$ cat config.mk
export PLATFORM = asap7
export DESIGN_NAME = series_ctrl
export DESIGN_NICKNAME = d
export VERILOG_FILES = /design/src/rtl/series_ctrl_pkg.sv /design/src/rtl/series_ctrl.sv
export SDC_FILE = /design/constraint.sdc
export NUM_CORES = 1
export LEC_CHECK = 0
export ABC_AREA = 1
export BUFFER_PORTS_ARGS = -buffer_cell BUFx2_ASAP7_75t_R
export CORE_UTILIZATION = 54
export CORNER = TC
export CTS_CLUSTER_DIAMETER = 40
export CTS_CLUSTER_SIZE = 40
export DETAILED_ROUTE_END_ITERATION = 8
export HOLD_SLACK_MARGIN = 15.0
export PLACE_DENSITY = 0.86
export SLEW_MARGIN = 20
export SYNTH_ARGS = -nofsm -noshare
export SYNTH_HDL_FRONTEND = slang
export SYNTH_SLANG_ARGS = --single-unit
$ cat constraint.sdc
# times in ps, capacitances in fF
create_clock -name clk -period 380 [get_ports clk]
set_input_delay 95 -clock clk [delete_from_list [all_inputs] [get_ports clk]]
set_output_delay 95 -clock clk [all_outputs]
set_load 1 [all_outputs]
$ cat src/rtl/series_ctrl_pkg.sv
// rtl/series_ctrl_pkg.sv - shared types and constants for the series-evaluation controller
package series_ctrl_pkg;

    localparam int NIB_W = 4;
    localparam int X_W   = 8;
    localparam int VAL_W = 16;

    localparam logic [VAL_W-1:0] T_ONE = 16'h0100;

    typedef enum logic [3:0] {
        S_IDLE,
        S_LOAD_N,
        S_LOAD_XH,
        S_LOAD_XL,
        S_INIT,
        S_CHECK,
        S_ACC,
        S_MUL,
        S_DONE
    } state_e;

endpackage

$ cat src/rtl/series_ctrl.sv
// rtl/series_ctrl.sv - control FSM driving the geometric-series datapath and holding its result
module series_ctrl
    import series_ctrl_pkg::*;
(
    input  logic             clk,
    input  logic             rst,
    input  logic             start,
    input  logic             in_valid,
    output logic             in_ready,
    input  logic             nEqual,
    input  logic [VAL_W-1:0] adderOut,
    output logic             nRegEn,
    output logic             xRegEn,
    output logic             init_t,
    output logic             init_r,
    output logic             initCount,
    output logic             ld_r,
    output logic             ld_t,
    output logic             enCount,
    output logic             busy,
    output logic             done,
    output logic [VAL_W-1:0] result
);

    state_e             state_q, state_d;
    logic [VAL_W-1:0]   result_q, result_d;

    always_ff @(posedge clk) begin
        if (rst) begin
            state_q  <= S_IDLE;
            result_q <= '0;
        end else begin
            state_q  <= state_d;
            result_q <= result_d;
        end
    end

    always_comb begin
        state_d  = state_q;
        result_d = result_q;
        case (state_q)
            S_IDLE:    if (start)    state_d = S_LOAD_N;
            S_LOAD_N:  if (in_valid) state_d = S_LOAD_XH;
            S_LOAD_XH: if (in_valid) state_d = S_LOAD_XL;
            S_LOAD_XL: if (in_valid) state_d = S_INIT;
            S_INIT:                  state_d = S_CHECK;
            // T+R at this point already includes the current term, so it is the final sum
            S_CHECK: begin
                if (nEqual) begin
                    result_d = adderOut;
                    state_d  = S_DONE;
                end else begin
                    state_d  = S_ACC;
                end
            end
            S_ACC:                   state_d = S_MUL;
            S_MUL:                   state_d = S_CHECK;
            S_DONE:                  state_d = S_IDLE;
            default:                 state_d = S_IDLE;
        endcase
    end

    always_comb begin
        in_ready  = 1'b0;
        nRegEn    = 1'b0;
        xRegEn    = 1'b0;
        init_t    = 1'b0;
        init_r    = 1'b0;
        initCount = 1'b0;
        ld_r      = 1'b0;
        ld_t      = 1'b0;
        enCount   = 1'b0;
        done      = 1'b0;
        busy      = (state_q != S_IDLE) && (state_q != S_DONE);
        case (state_q)
            S_LOAD_N: begin
                in_ready = 1'b1;
                nRegEn   = in_valid;
            end
            S_LOAD_XH, S_LOAD_XL: begin
                in_ready = 1'b1;
                xRegEn   = in_valid;
            end
            S_INIT: begin
                init_t    = 1'b1;
                init_r    = 1'b1;
                initCount = 1'b1;
            end
            S_ACC:  ld_r = 1'b1;
            S_MUL: begin
                ld_t    = 1'b1;
                enCount = 1'b1;
            end
            S_DONE: done = 1'b1;
            default: ;
        endcase
    end

    assign result = result_q;

endmodule
* Word level (Yosys, flattened, before mapping)
Cells that the tools add are included.
Storage, ports and cells: output and inout bits 27, input bits 21, register bits 20, logic and storage cells 36
Cells by class: reduce and logical (&&, ||, !) cells 8, equal/unequal tests 13, mux-type cells 13
Operators with widths (count):
- $pmux W4 S7 | 1
- $mux W4 | 5
- $eq A4 B3 Y1 const B | 4
- $eq A4 B2 Y1 const B | 2
- $ne A2 B2 Y1 const B | 4
- $mux W1 | 7
- $eq A4 B1 Y1 const B | 1
- $eq A4 B4 Y1 const B | 1
- $logic_not A4 Y1 | 1
- $ne A4 B4 Y1 const B | 1
- $reduce_and A4 Y1 | 1
- $reduce_bool A4 Y1 | 1
- $reduce_or A2 Y1 | 2
- $reduce_or A3 Y1 | 1
- $reduce_and A2 Y1 | 1
- $logic_and A1 B1 Y1 | 1

* Longest topological paths before layout
depth after elaboration 3, depth in mapped cells 7, mapped depth without buffers 6

* Least setup slack after synthesis
No wires, ideal clock.
kind register to output, start register state_q[0], end output init_r, stages on the path, launching flop included 6, setup slack 115.2 ps, data arrival time 169.8 ps, data required time 285.0 ps, cells stage by stage DFFHQNx1 > BUFx4f > NAND2x1 > INVx1 > AND2x2 > BUFx2
Between the ends: word-level cells in the longest chain between the ends 2
Ends and longest elaborated chain:
- from (decl) | line series_ctrl.sv:25 | state_e state_q, state_d;
- from (signal assigned) | line series_ctrl.sv:33 | state_q <= state_d;
- $eq A4 B3 Y1
- $mux W1
- to (decl) | line series_ctrl.sv:15 | output logic init_r,
Every way passes these cells.

* Final worst setup path
start register state_q[0], end output done
Between the ends: word-level cells in the longest chain between the ends 2
Ends and longest elaborated chain:
- $eq A4 B4 Y1 | line series_ctrl.sv:75 | case (state_q)
- $mux W1 | line series_ctrl.sv:75
- to (decl) | line series_ctrl.sv:21 | output logic done,
Every way passes these cells.

==> results.txt <==
The clock skew is 3.31 ps. The kind of end point of the critical path is an output port. The flip-flop and latch count after synthesis is 20. The worst setup path is launched from a flip-flop. The number of global-route vias before repair was 1244. The buffer cell driving the clock tree root is BUFx2_ASAP7_75t_R. The highest clock rate is 2.80 GHz. In the final layout, the share of cells above drive strength 1 is 35.2%.

The relative slew slack came out at 47.9%. The routability-driven placement congestion ratio came out at 0.520. The combinational group share of total power is 36.4%. The total congestion overflow after global routing came out at 0. The maximum fanout count along the critical path is 6. The leakage power of the design is 18.1 nW.

The count of non-filler cells in the finished layout came out at 219. Counting every sink on the clock net gives 20. The number of library cell types mapped by synthesis is 20. The setup fix buffers added after clock tree synthesis is 0. The initial DRC count is 5.

The detailed placement HPWL came out at 236 um. The beginning of the worst hold path is rst. The average footprint of a synthesized cell is 0.120 um^2.

The post-placement setup slack came out at 81.5 ps. The actual slew at the worst max-slew pin is 167 ps. For this run, the number of Yosys warnings is 1. The post-layout minimum cycle time came out at 357 ps. In the global route stage, overall resource usage came out at 6.28%. The clock passes through at most 2 buffers. The via density per instance is 5.28.

For the worst-skew pair, the clock arrives at the later sink with an insertion delay of 45 ps. The synthesized net count is 157. The net switching component of the power came out at 60.0 uW.

In this run, placement finished with an instance count of 215. VDD sags by at most 0.00592 V. The clock-pin slew of the registers on the worst-case setup and hold paths is 33 ps. The H-tree level count is 1. The fraction of the yosys area taken by sequential cells came out at 35.7%. The portion of total power attributed to sequential cells came out at 44.5%.

The count of maximum capacitance violations came out at 0. The post-CTS resize count is 0. Setup repair after global routing left no endpoint under its margin. The top-level port count came out at 48. In this run the cell area measured after placement is 19.8 um^2. The starting density of the core came out at 55.4%. The overall via count from detail_route came out at 1157. TritonCTS built the clock tree. The run finished with clean final reports. The classification of the worst setup path is flip-flop to output port. At the end of the flow, the number of nets in the layout was 201.

Summing every instance area after synthesis gives 16.3 um^2. The first TritonRoute pass finished after 2 iterations. The core region is 29.5 um^2.

The library cells used most frequently in the layout, excluding fill and tap cells, are BUFx2_ASAP7_75t_R, INVx1_ASAP7_75t_R, OAI21x1_ASAP7_75t_R, DFFHQNx1_ASAP7_75t_R, AOI21x1_ASAP7_75t_R. The required time at the worst-slack endpoint is 285 ps. The count of antenna-violating nets left after detailed routing came out at 0. The ratio of final minimum period to clock period came out at 93.9%. Leaving out fill and tap cells, the most frequent cell in the layout is BUFx2_ASAP7_75t_R. Counting every instance in the synthesized netlist gives 136. The final sum of negative setup slack is 0 ps. Overall power consumption after layout is estimated at 164 uW. Tracing the worst setup path back leads to its startpoint at state_q[0]. The height of the die came out at 7.50 um. The critical path arrival came out at 262 ps.

The routed wire length is 277 um. The largest net degree at the start of global routing came out at 34. The count of pins over their slew limit is 0.

The cell internal power dissipation came out at 104 uW. In this run the worst hold path is classified as input port to flip-flop. The CTS buffer count came out at 3. The wire length per cell came out at 1.26 um. Across all setup checks in the final design, the least slack found is 23.3 ps.

The sum of M3 wire segment lengths after detailed routing came out at 137 um. The power per cell area came out at 8150 nW/um^2. The die covers 56.2 um^2.

The reg-to-reg startpoint is state_q[1]. The synthesis-to-layout area growth came out at 23.7%. The post-route cell area is 20.2 um^2.

The M4 routed wirelength is 27 um. The switching share of power came out at 36.5%. The number of placement rows is 20. Port buffering added 47 buffers. The die width came out at 7.50 um. The setup-violating endpoint count in the final report came out at 0.

In the routed design, unresolved DRC markers number 0. The number of antenna diodes is 0. The first global-routing pass estimated 474 um of wire.

The number of hold buffers added after cts came out at 0. The final number of hold-violating endpoints is 0. The post-route M2 wirelength came out at 93 um. The power share of the clock group is 19.1%.
-- synth_stat cells --
master,count,area (um^2)
BUFx4f_ASAP7_75t_R,2,0.233
AND3x1_ASAP7_75t_R,2,0.175
NAND3x1_ASAP7_75t_R,4,0.642
OA22x2_ASAP7_75t_R,1,0.146
OR3x1_ASAP7_75t_R,1,0.0875
AND2x2_ASAP7_75t_R,4,0.350
OAI21x1_ASAP7_75t_R,20,2.33
INVx2_ASAP7_75t_R,1,0.0583
NOR2x1_ASAP7_75t_R,4,0.350
INVx1_ASAP7_75t_R,40,1.75
DFFHQNx1_ASAP7_75t_R,20,5.83
BUFx3_ASAP7_75t_R,1,0.0875
AOI211x1_ASAP7_75t_R,1,0.175
NAND2x2_ASAP7_75t_R,1,0.146
NAND2x1_ASAP7_75t_R,6,0.525
BUFx12f_ASAP7_75t_R,2,0.525
BUFx2_ASAP7_75t_R,3,0.219
AOI21x1_ASAP7_75t_R,18,2.10
INVx3_ASAP7_75t_R,2,0.146
NOR2x2_ASAP7_75t_R,3,0.437
-- registers in the layout, summed over array words and instances (netlist names) --
| register | count |
|---|---|
| result | 16 |
| state_q | 4 |
-- per-layer routing --
layer,track usage [%],vias up,part of all wire (%)
M7,0,-,0
M6,0,0,0
M5,2.96,0,6.5
M4,3.05,24,9.7
M3,13.8,69,49
M2,10.8,573,34
M1,-,491,-
-- cell type report --
cell class                      count  area [um^2]
Clock buffer                        4        0.335
Multi-Input combinational cell     65         7.46
Inverter                           43         1.95
Timing Repair Buffer               47         3.43
Tap cell                           40         1.17
Fill cell                         168         9.27
Sequential cell                    20         5.83
-- power groups by stage --
stage	Combinational [mW]	Clock [mW]	Sequential, mW
final	0.0598	0.0315	0.0731
after global placement	0.0583	0	0.0757
after detailed placement	0.0600	0	0.0759
after global routing	0.0627	0.0332	0.0732
after CTS	0.0604	0.0319	0.0730
after floorplan	0.0510	0	0.0730
-- critical path, cell delays in order (launching register included) --
cell                  delay, ps
DFFHQNx1_ASAP7_75t_R         85
NAND2x1_ASAP7_75t_R          52
INVx1_ASAP7_75t_R            23
NAND2x1_ASAP7_75t_R          20
NOR2x1_ASAP7_75t_R           13
BUFx2_ASAP7_75t_R            22
-- cells by family after synthesis --
logic type             Yosys count  synth area share (%)
DFF                             20                  35.7
buffers and inverters           51                  18.5
AOI/OAI and AO/OA               40                  29.1
and+or+nand+nor                 25                  16.6
-- path summary, 6_finish.rpt --
check	slack, ps	endpoint	cells after the start
worst min-delay path	57	state_q[0]	2
worst max register to register	105	result[15]	6
worst min register to register	67	result[7]	3
worst max-delay path	23	done	5
-- per-stage QoR --
stage          utilization [%]  hold slack, ps
6_report                  68.5            56.6
5_1_grt                   68.5            55.6
4_1_cts                   68.5            56.6
3_5_place_dp              67.4            68.0
3_3_place_gp              67.4            67.2
2_1_floorplan                -            67.9
(Power assumes the default switching activity.)
